`src/rtl/seq_chunk_adder_pkg.sv`:
```
// Shared types and sizing helpers for the chunk-serial adder.
package seq_chunk_adder_pkg;

    typedef enum logic [1:0] {
        IDLE = 2'd0,
        BUSY = 2'd1,
        DONE = 2'd2
    } state_t;

    // Number of CHUNK-bit slices in a WIDTH-bit operand; 0 flags an illegal CHUNK.
    function automatic int nchunk(input int width, input int chunk);
        if (chunk < 1) begin
            return 0;
        end
        return width / chunk;
    endfunction

endpackage

```
`src/rtl/chunk_adder.sv`:
```
// CHUNK-bit combinational adder slice with carry in and carry out.
module chunk_adder #(
    parameter int CHUNK = 8
) (
    input  logic [CHUNK-1:0] a,
    input  logic [CHUNK-1:0] b,
    input  logic             cin,
    output logic [CHUNK-1:0] s,
    output logic             cout
);

    logic [CHUNK:0] w_full;

    assign w_full = {1'b0, a} + {1'b0, b} + {{CHUNK{1'b0}}, cin};
    assign s      = w_full[CHUNK-1:0];
    assign cout   = w_full[CHUNK];

endmodule

```
`src/rtl/seq_chunk_adder.sv`:
```
// Multi-cycle adder: one CHUNK-bit slice per BUSY cycle, valid/ready on both sides.
// Optional subtract input enabled by defining SEQ_CHUNK_ADDER_SUB_EN.
module seq_chunk_adder
    import seq_chunk_adder_pkg::*;
#(
    parameter int WIDTH = 32,
    parameter int CHUNK = 8
) (
    input  logic             clk,
    input  logic             rst,
    input  logic             in_valid,
    output logic             in_ready,
    input  logic [WIDTH-1:0] a,
    input  logic [WIDTH-1:0] b,
`ifdef SEQ_CHUNK_ADDER_SUB_EN
    input  logic             sub,
`endif
    output logic             out_valid,
    input  logic             out_ready,
    output logic [WIDTH-1:0] sum,
    output logic             carry
);

    localparam int NCHUNK = nchunk(WIDTH, CHUNK);
    localparam int KW     = (NCHUNK > 1) ? $clog2(NCHUNK) : 1;

    generate
        if (CHUNK < 1) begin : g_bad_chunk
            $error("seq_chunk_adder: CHUNK must be at least 1");
        end else if ((WIDTH % CHUNK) != 0) begin : g_bad_width
            $error("seq_chunk_adder: WIDTH must be a multiple of CHUNK");
        end
    endgenerate

    state_t           r_state;
    state_t           w_next;
    logic             w_accept;
    logic             w_last;
    logic [KW-1:0]    r_k;
    logic             r_cy;
    logic [WIDTH-1:0] r_a;
    logic [WIDTH-1:0] r_b;
    logic [WIDTH-1:0] r_sum;
    logic             r_carry;
    logic [WIDTH-1:0] w_b_eff;
    logic             w_cin0;
    logic [CHUNK-1:0] w_ca;
    logic [CHUNK-1:0] w_cb;
    logic [CHUNK-1:0] w_cs;
    logic             w_cout;

    // Subtraction is folded in at capture: a - b == a + ~b + 1, so the
    // chunk loop itself never needs to know which operation is running.
`ifdef SEQ_CHUNK_ADDER_SUB_EN
    assign w_b_eff = sub ? ~b : b;
    assign w_cin0  = sub;
`else
    assign w_b_eff = b;
    assign w_cin0  = 1'b0;
`endif

    always_ff @(posedge clk or posedge rst) begin
        if (rst) begin
            r_state <= IDLE;
        end else begin
            r_state <= w_next;
        end
    end

    always_comb begin
        w_next    = r_state;
        in_ready  = 1'b0;
        out_valid = 1'b0;
        case (r_state)
            IDLE: begin
                in_ready = 1'b1;
                if (in_valid) begin
                    w_next = BUSY;
                end
            end
            BUSY: begin
                if (w_last) begin
                    w_next = DONE;
                end
            end
            DONE: begin
                out_valid = 1'b1;
                if (out_ready) begin
                    w_next = IDLE;
                end
            end
            default: begin
                w_next = IDLE;
            end
        endcase
    end

    assign w_accept = in_valid && in_ready;
    assign w_last   = (r_k == KW'(NCHUNK - 1));

    assign w_ca = r_a[r_k*CHUNK +: CHUNK];
    assign w_cb = r_b[r_k*CHUNK +: CHUNK];

    chunk_adder #(
        .CHUNK(CHUNK)
    ) u_chunk_adder (
        .a   (w_ca),
        .b   (w_cb),
        .cin (r_cy),
        .s   (w_cs),
        .cout(w_cout)
    );

    // Operand registers carry no reset; they are only read after a capture.
    always_ff @(posedge clk) begin
        if (w_accept) begin
            r_a <= a;
            r_b <= w_b_eff;
        end
    end

    always_ff @(posedge clk or posedge rst) begin
        if (rst) begin
            r_k     <= '0;
            r_cy    <= 1'b0;
            r_sum   <= '0;
            r_carry <= 1'b0;
        end else if (w_accept) begin
            r_k  <= '0;
            r_cy <= w_cin0;
        end else if (r_state == BUSY) begin
            r_sum[r_k*CHUNK +: CHUNK] <= w_cs;
            r_cy                      <= w_cout;
            r_k                       <= r_k + KW'(1);
            if (w_last) begin
                r_carry <= w_cout;
            end
        end
    end

    assign sum   = r_sum;
    assign carry = r_carry;

endmodule

```
`config.mk`:
```
export PLATFORM = asap7
export DESIGN_NAME = seq_chunk_adder
export DESIGN_NICKNAME = d
export VERILOG_FILES = /design/src/rtl/seq_chunk_adder_pkg.sv /design/src/rtl/chunk_adder.sv /design/src/rtl/seq_chunk_adder.sv
export SDC_FILE = /design/constraint.sdc
export NUM_CORES = 1
export LEC_CHECK = 0
export BUFFER_PORTS_ARGS = -buffer_cell BUFx4_ASAP7_75t_R
export CAP_MARGIN = 10
export CORE_UTILIZATION = 30
export CORNER = TC
export CTS_CLUSTER_SIZE = 40
export DETAILED_ROUTE_END_ITERATION = 12
export PLACE_DENSITY_LB_ADDON = 0.25
export SKIP_CTS_REPAIR_TIMING = 1
export SYNTH_ARGS = -nofsm -noshare
export SYNTH_HDL_FRONTEND = slang
export SYNTH_SLANG_ARGS = --single-unit
```
`constraint.sdc`:
```
# times in ps, capacitances in fF
create_clock -name clk -period 390 [get_ports clk]
set_input_delay 0 -clock clk [delete_from_list [all_inputs] [get_ports clk]]
set_output_delay 0 -clock clk [all_outputs]
set_load 0.5 [all_outputs]
```
==> results of run 1 <==
[kinds of logic after synthesis]
logic type	synth area share, %
buffers and inverters	6.642
other	0.05726
DFF	43.29
xor gates and xnor gates	1.489
and+or+nand+nor	19.95
adders and majority gates	1.393
AOI/OAI and AO/OA	27.18
[layout make-up]
| type | instances | area, um2 | share of cell area [%] |
|---|---|---|---|
| tap | 116 | 3.383 | 3.222 |
| tie | 38 | 1.662 | 1.583 |
| clock inverter | 4 | 0.3499 | 0.3333 |
| timing repair buffer | 289 | 24.67 | 23.50 |
| multi-input combinational | 360 | 38.32 | 36.50 |
| clock buffer | 12 | 1.356 | 1.292 |
| inverter | 48 | 2.172 | 2.069 |
| sequential | 102 | 33.07 | 31.50 |
[sequential cells by signal, indices dropped and copies added, names as in the netlist]
register	count
r_a	32
r_b	32
sum	32
r_k	2
r_state	2
carry	1
r_cy	1
[critical path, cell delays in order (launching register included)]
cell	delay (ps)
DFFASRHQNx1	75
BUFx6f	28
AND2x4	19
AO21x1	21
OR2x2	22
OA21x2	19
FAx1	35
FAx1	28
INVx1	19
MAJx2	26
AOI21x1	21
XNOR2x2	39
OA21x2	23
[metal layers]
layer  vias to the layer above  track usage, %
M1                        2386               -
M2                        3108           14.36
M3                         235           11.56
M4                          57           2.208
M5                           0           1.743
M6                           0               0
M7                           -               0
[stage by stage]
stage          instances  area, um2  utilization, %  setup WS, ps  setup TNS [ps]
2_1_floorplan        582      78.43               -        -32.91          -335.0
3_3_place_gp         788      91.08           36.51        -4.249          -23.23
3_5_place_dp         788      91.08           36.51        -8.741          -62.65
4_1_cts              804      92.79           37.19        -12.88          -102.5
5_1_grt              969      105.0           42.08        -18.11          -176.3
6_report             969      105.0           42.08        -4.112          -24.62
[how the worst min path moves through the flow]
stage / start / to / slack, ps / cells after the start
finish: b[2] / r_b[2] / -42 / 2
global route: b[2] / r_b[2] / -46 / 2
CTS: b[8] / r_b[8] / -48 / 2
detailed placement: a[2] / r_a[2] / 33 / 2
global placement: b[21] / r_b[21] / 32 / 2
floorplan: a[19] / r_a[19] / 8 / 1
[layout by cell type, fill, tap and decap left out, types with 3 or more instances in the layout]
master / instances
INVx1: 45
BUFx3: 20
XNOR2x2: 4
OA211x2: 10
AO221x1: 9
TIEHIx1: 38
BUFx4: 111
AND2x2: 30
AND3x1: 7
AO22x1: 3
NAND2x1: 41
OR2x2: 9
OA21x2: 34
BUFx4f: 3
AO211x2: 18
OAI21x1: 5
AOI211x1: 10
BUFx6f: 4
AO21x1: 76
DFFASRHQNx1: 38
BUFx2: 162
NOR2x1: 72
INVx3: 3
MAJx2: 5
DFFHQNx1: 64
AOI21x1: 4
OR3x1: 4
==> summary.md, run 1 <==
| Metric | Value |
|---|---|
| Outcome | complete, but fails checks |
| Violated checks | hold timing, setup timing |
| Synth cell types | 38 |
| Final setup fails | 8 |
| Die width | 17.96 um |
| RSZ-0062 raised after global routing | true |
| Final Hold Viols | 49 |
| Fin crit share | 101.1% |
| Final worst slack | -4.112 ps |
| Routed Wire Length | 1683 um |
| Worst setup path startpoint | r_k[0] |
| CP required | ~440 ps |
| Post-synth top area cell | DFFHQNx1 |
| Antenna cells | 0 |
| Max-cap viol count | 0 |
| Die Ht | around 18 um |
| Mean post-synth cell area | 0.1402 um2 |
| Post-synthesis sequential area ratio | between 40% and 50% |
| Mapped Cells | 545 |
| Via count | ~5800 |
| R2r setup slk | -4 ps |
| Least-Margin Pin Slew | around 150 ps |
| DRC | 0 |
| CP Capture Point | sum[20] |
| Synth Cell Area | approximately 76 um2 |
| R2r startpoint | r_k[0] |
| GPL Wtd Cong | ~0.54 |
| Critical path arrival | ~440 ps |
| Synthesis-to-finish area growth | 37.43% |
| Ys async rst share | 37.25% |
| Detail Route Antenna Nets | 0 |
| Nets | around 920 |
| Kind of critical path | reg -> reg |
| Setup crit end kind | flop |
| # port buffers | between 100 and 150 |
| DR vias/cell | around 6 |
| Yosys warns | 1 |
| Clock-pin slew on the worst setup and hold paths | between 30 and 40 ps |
| Ranking of synthesized cells by area | DFFHQNx1 24%, DFFASRHQNx1 19%, AO21x1 8.7% |
| Min Hold Slack | -42.14 ps |
| Worst-skew pair later-pin latency | 69 ps |
| M3 Wirelength | between 800 and 900 um |
| Rows | 58 |
| Period minus WS final | between 300 and 400 ps |
| Count of state elements after synthesis | 102 |
| CTS H-tree depth | 3 |
| Hold Crit Class | in -> reg |
| Top sig layer | M5 |
| Crit path launch type | flop |
| Critical path fanouts, max | 7 |
| Slew Viols, Final | 0 |
| DR pass1 iterations | 2 |
| Clock Path Buffers | 2 |
| Post-synth top cells | 76 x AO21x1, 72 x NOR2x1, 64 x DFFHQNx1 |
| Slew margin rel. | 53.97% |
| Pin count of the biggest net entering global routing | 39 |
| Initial core utilization | 30.62% |
| Clock Tree Root | BUFx4 |
| Detailed placer's ending HPWL | between 1000 and 1500 um |
| CTS tree | built |
| Top-count cell post-synth | AO21x1 |
| Post-synth top area share | 24.43% |
| Routed len/inst | approximately 1.7 um |
| M4 Wirelength | a little over 100 um |
| Worst R2R Path Depth | 12 |
| Layout cell share with drive strength beyond 1 | between 40% and 50% |
| RR Endpoint | sum[20] |
| Fillcell total | about 1200 |
| Vias in the first global route | about 4900 |
| Overflow after GRT | 0 |
| Io pins | approximately 100 |
| CTS buffer count | 9 |
| FMAX | between 2000 and 3000 MHz |
| Final clock skew | between 5 and 6 ps |
| First-pass GRT wire length | between 2000 and 2500 um |
| WL M2 | 711 um |
| Synth Flop Type | DFFHQNx1 |
| Clock sink count | roughly 100 |
| Initial DRC Count | 127 |
| Tot GR Track Use | 6.085% |
| CORE AREA | 249.5 um2 |
| Die area | between 300 and 400 um2 |
Power of run 1 is left out: the tool's default activity adds up to more than one toggle a clock period on the data nets, which glitch-free logic cannot reach.
==> run 2, diff against run 1 <==
Settings changed: CTS_BUF_LIST set to BUFx4_ASAP7_75t_R BUFx8_ASAP7_75t_R.
==> run 2 against run 1 <==
- the flow still finishes with violations (hold timing, setup timing)
- first-iteration DRC count fell by 9.4%
- core utilization fell by 0.059 points
- cell area fell by 0.14%
- worst hold slack improved by 0.092 ps
- critical endpoint unchanged
- global-route usage barely moved
==> summary.md, run 2 (synthesized netlist as in run 1, its figures left out) <==
| Metric | Value |
|---|---|
| Final setup fails | 8 (unchanged) |
| DRC | 0 (unchanged) |
| Die Ht | 17.96 um (unchanged) |
| Violated checks | hold timing, setup timing (unchanged) |
| Worst R2R Path Depth | 12 (unchanged) |
| Clock Tree Root | BUFx4 (unchanged) |
| Routed Wire Length | 1689 um (was 1683 um) |
| Initial core utilization | 30.62% (unchanged) |
| Io pins | 103 (unchanged) |
| Kind of critical path | reg -> reg (unchanged) |
| FMAX | 2538 MHz (was 2537 MHz) |
| Commonest non-fill, non-tap cell in the layout | BUFx2 (unchanged) |
| Clock-pin slew on the worst setup and hold paths | 30 ps (about the same) |
| CORE AREA | 249.5 um2 (unchanged) |
| GPL Wtd Cong | 0.5437 (unchanged) |
| Overflow after GRT | 0 (unchanged) |
| Antenna cells | 0 (unchanged) |
| Die width | 17.96 um (unchanged) |
| RR Endpoint | sum[20] (unchanged) |
| Tot GR Track Use | 6.082% (was 6.085%) |
| Die area | 322.4 um2 (unchanged) |
| Max-cap viol count | 0 (unchanged) |
| Final Hold Viols | 49 (unchanged) |
| Hold Crit Class | in -> reg (unchanged) |
| CP Capture Point | sum[20] (unchanged) |
| M4 Wirelength | 100 um (was 103 um) |
| Pin count of the biggest net entering global routing | 39 (unchanged) |
| Setup TNS Final | -21.85 ps (was -24.62 ps) |
| Slew margin rel. | 54.30% (was 53.97%) |
| Clock Path Buffers | 2 (unchanged) |
| CTS H-tree depth | 3 (unchanged) |
| Layout cell share with drive strength beyond 1 | 49.94% (unchanged) |
| Period minus WS final | 394.0 ps (was 394.1 ps) |
| CTS tree | built (unchanged) |
| DR pass1 iterations | 2 (unchanged) |
| CTS buffer count | 9 (unchanged) |
| Most frequent cells in the layout | 162 x BUFx2, 111 x BUFx4, 76 x AO21x1, 72 x NOR2x1, 64 x DFFHQNx1 (unchanged) |
| WL M2 | 718 um (was 711 um) |
| Nets | 918 (unchanged) |
| Least-Margin Pin Slew | 146.3 ps (was 147.3 ps) |
| HP Start | b[2] (unchanged) |
| Crit path launch type | flop (unchanged) |
| Fin crit share | 101.0% (was 101.1%) |
| R2r startpoint | r_k[0] (unchanged) |
| Final worst slack | -4.024 ps (was -4.112 ps) |
| Setup crit end kind | flop (unchanged) |
| Routed len/inst | 1.743 um (was 1.737 um) |
| RSZ-0062 raised after global routing | true (unchanged) |
| DR vias/cell | 5.964 (was 5.971) |
| R2r setup slk | -4 ps (about the same) |
| Critical path fanouts, max | 7 (unchanged) |
| Slew Viols, Final | 0 (unchanged) |
| M3 Wirelength | 821 um (was 818 um) |
| Final clock skew | 5.929 ps (was 5.918 ps) |
| Critical path arrival | 444 ps (about the same) |
| Initial DRC Count | 115 (was 127) |
| Worst setup path startpoint | r_k[0] (unchanged) |
| Min Hold Slack | -42.05 ps (was -42.14 ps) |
| First-pass GRT wire length | 2493 um (was 2491 um) |
| Detailed placer's ending HPWL | 1281 um (unchanged) |
| CP required | 440 ps (about the same) |
| Vias in the first global route | 4889 (was 4885) |
| Worst-skew pair later-pin latency | 69 ps (about the same) |
| Via count | 5779 (was 5786) |
| Clock sink count | 102 (unchanged) |
| Rows | 58 (unchanged) |
| Detail Route Antenna Nets | 0 (unchanged) |
| # port buffers | 102 (unchanged) |
| Synthesis-to-finish area growth | 37.24% (was 37.43%) |
| Outcome | complete, but fails checks (unchanged) |
-- run 2: cell types whose count changed in the layout (fill, tap and decap cells not counted), sizes merged --
cell,delta
BUF,-2
INV,+2
-- run 2: how the worst min path moves through the flow --
stage,end,slack [ps],cells after the start
finish,r_b[2],-42,2
global route,r_b[2],-46,2
floorplan,r_a[19],8,1
global placement,r_b[21],32,2
CTS,r_b[8],-48,2
detailed placement,r_a[2],33,2
-- run 2: cell type report --
class / instances / area, um2
Multi-Input combinational cell: 360 / 38.32
Fill cell: 1227 / 144.6
Tap cell: 116 / 3.383
Inverter: 48 / 2.172
Timing Repair Buffer: 289 / 24.67
Clock buffer: 10 / 1.094
Tie cell: 38 / 1.662
Clock inverter: 6 / 0.4666
Sequential cell: 102 / 33.07
-- run 2: critical path, stage by stage, from the launching register on --
cell and delay [ps]:
DFFASRHQNx1 75, BUFx6f 29, AND2x4 19, AO21x1 21
OR2x2 22, OA21x2 19, FAx1 35, FAx1 28
INVx1 19, MAJx2 26, AOI21x1 20, XNOR2x2 39
OA21x2 23
-- run 2: stage by stage --
stage                     setup WS, ps  instance area (um2)  std cells  hold WS [ps]  util, %
after floorplan                 -32.91                78.43        582         8.202        -
after global placement          -4.249                91.08        788         32.49    36.51
after detailed placement        -8.741                91.08        788         32.75    36.51
after CTS                       -12.89                92.64        804        -47.81    37.14
after global routing            -18.17                104.8        969        -46.12    42.02
final                           -4.024                104.8        969        -42.05    42.02
-- run 2: layer usage --
metal	global-route usage (%)	up-vias	share of wire (%)
M1	-	2386	-
M2	14.37	3112	43
M3	11.57	225	49
M4	2.208	56	5.9
M5	1.705	0	2.9
M6	0	0	0
M7	0	-	0
Power of run 2 is left out for the same reason.
==> run 3, diff against run 2 <==
Settings changed: CORE_MARGIN set to 1, CORE_UTILIZATION 30 to 53.
==> run 3 against run 2 <==
- die area fell by 39%
- wire length fell by 3.8%
- via count rose by 0.74%
- cell area fell by 2.0%
- clock skew fell by 0.10 ps
- core utilization rose by 30 points
- fmax fell by 1.4%
- worst hold slack got worse by 0.53 ps
- count of clock-buffer cells in the layout did not move
- worst setup slack got worse by 5.5 ps
- sequential share of layout area rose by 0.63 points
- the flow still finishes with violations (hold timing, setup timing)
==> summary.md, run 3 (synthesized netlist as in run 1, its figures left out) <==
| Metric | Value |
|---|---|
| Outcome | complete, but fails checks (unchanged) |
| Routed Wire Length | 1624 um (was 1689 um) |
| Least-Margin Pin Slew | 143.6 ps (was 146.3 ps) |
| RSZ-0062 raised after global routing | true (unchanged) |
| Clock-pin slew on the worst setup and hold paths | 30 ps (about the same) |
| M4 Wirelength | 116 um (was 100 um) |
| Worst-skew pair later-pin latency | 68 ps (was 69 ps) |
| Kind of critical path | reg -> reg (unchanged) |
| Critical path fanouts, max | 7 (unchanged) |
| Detailed placer's ending HPWL | 1120 um (was 1281 um) |
| Die Ht | 14.01 um (was 17.96 um) |
| CORE AREA | 141.8 um2 (was 249.5 um2) |
| Die area | 196.1 um2 (was 322.4 um2) |
| CTS buffer count | 9 (unchanged) |
| Tot GR Track Use | 9.099% (was 6.082%) |
| DRC | 0 (unchanged) |
| Slew margin rel. | 55.12% (was 54.30%) |
| GPL Wtd Cong | 0.5689 (was 0.5437) |
| Pin count of the biggest net entering global routing | 82 (was 39) |
| Via count | 5822 (was 5779) |
| Initial DRC Count | 108 (was 115) |
| Violated checks | hold timing, setup timing (unchanged) |
| Final worst slack | -9.567 ps (was -4.024 ps) |
| Setup crit end kind | flop (unchanged) |
| Clock sink count | 102 (unchanged) |
| Clock Path Buffers | 2 (unchanged) |
| First-pass GRT wire length | 2283 um (was 2493 um) |
| Final clock skew | 5.827 ps (was 5.929 ps) |
| FMAX | 2503 MHz (was 2538 MHz) |
| Initial core utilization | 53.88% (was 30.62%) |
| # port buffers | 102 (unchanged) |
| Max-cap viol count | 0 (unchanged) |
| Final Hold Viols | 52 (was 49) |
| M3 Wirelength | 871 um (was 821 um) |
| Min Hold Slack | -42.58 ps (was -42.05 ps) |
| Crit path launch type | flop (unchanged) |
| Overflow after GRT | 0 (unchanged) |
| Synthesis-to-finish area growth | 34.55% (was 37.24%) |
| Io pins | 103 (unchanged) |
| Detail Route Antenna Nets | 0 (unchanged) |
| CTS tree | built (unchanged) |
| Fin crit share | 102.5% (was 101.0%) |
| Routed len/inst | 1.750 um (was 1.743 um) |
| Die width | 14.01 um (was 17.96 um) |
| DR pass1 iterations | 4 (was 2) |
| Nets | 905 (was 918) |
| DR vias/cell | 6.274 (was 5.964) |
| Vias in the first global route | 4952 (was 4889) |
| CP required | 438 ps (was 440 ps) |
| Hold Crit Class | in -> reg (unchanged) |
| WL M2 | 575 um (was 718 um) |
| CTS H-tree depth | 3 (unchanged) |
| Final Non-Filler Cells | 928 (was 969) |
| Commonest non-fill, non-tap cell in the layout | BUFx2 (unchanged) |
| Period minus WS final | 399.6 ps (was 394.0 ps) |
| Slew Viols, Final | 0 (unchanged) |
| Most frequent cells in the layout | 156 x BUFx2, 111 x BUFx4, 76 x AO21x1, 72 x NOR2x1, 64 x DFFHQNx1 (was 162 x BUFx2, 111 x BUFx4, 76 x AO21x1, 72 x NOR2x1, 64 x DFFHQNx1) |
| Rows | 44 (was 58) |
| Antenna cells | 0 (unchanged) |
| Dpl cells | 753 (was 788) |
| Final setup fails | 10 (was 8) |
| Clock Tree Root | BUFx4 (unchanged) |
| R2r setup slk | -10 ps (was -4 ps) |
| Layout cell share with drive strength beyond 1 | 49.17% (was 49.94%) |
| Critical path arrival | 448 ps (was 444 ps) |
run 3: metal layers:
layer  track usage, %  up-vias  share of wire, %
M1                  -     2360                 -
M2              19.65     3105                35
M4              2.704       66               7.1
M6                  0        0                 0
M7                  0        -                 0
M5              3.608        0               3.8
M3              18.52      291                54
run 3: final timing paths:
kind / start / end / cells after the start
worst max-delay path: r_k[0] / sum[30] / 11
worst min-delay path: a[14] / r_a[14] / 2
worst max register to register: r_k[0] / sum[30] / 11
worst min register to register: sum[24] / sum[24] / 2
max in group asynchronous: rst / sum[13] / 3
min in group asynchronous: rst / r_state[1] / 3
run 3: per-stage QoR:
step	cell area (um2)	utilization [%]	setup WS (ps)	hold WS, ps	setup TNS (ps)
CTS	91.13	64.27	-15.88	-45.20	-134.0
floorplan	78.43	-	-32.91	8.202	-335.0
global placement	89.59	63.19	-4.796	32.44	-27.53
finish	102.8	72.49	-9.567	-42.58	-68.91
detailed placement	89.59	63.19	-10.73	32.69	-74.29
global route	102.8	72.49	-19.44	-47.98	-169.9
run 3: final cells by class:
| class | instances | area, um2 |
|---|---|---|
| Fill cell | 661 | 39.00 |
| Multi-Input combinational cell | 360 | 38.26 |
| Sequential cell | 102 | 33.07 |
| Clock buffer | 10 | 1.094 |
| Tap cell | 88 | 2.566 |
| Timing Repair Buffer | 276 | 23.53 |
| Clock inverter | 6 | 0.4374 |
| Tie cell | 38 | 1.662 |
| Inverter | 48 | 2.158 |
run 3: worst max-delay path, stage by stage, from the launching register on:
cell	delay (ps)
DFFASRHQNx1	87
BUFx3	33
AND2x2	21
AO21x1	21
OA21x2	25
FAx1	35
FAx1	27
INVx1	20
MAJx2	27
AOI21x1	21
OAI21x1	29
AO221x1	31
Power of run 3 is left out for the same reason.
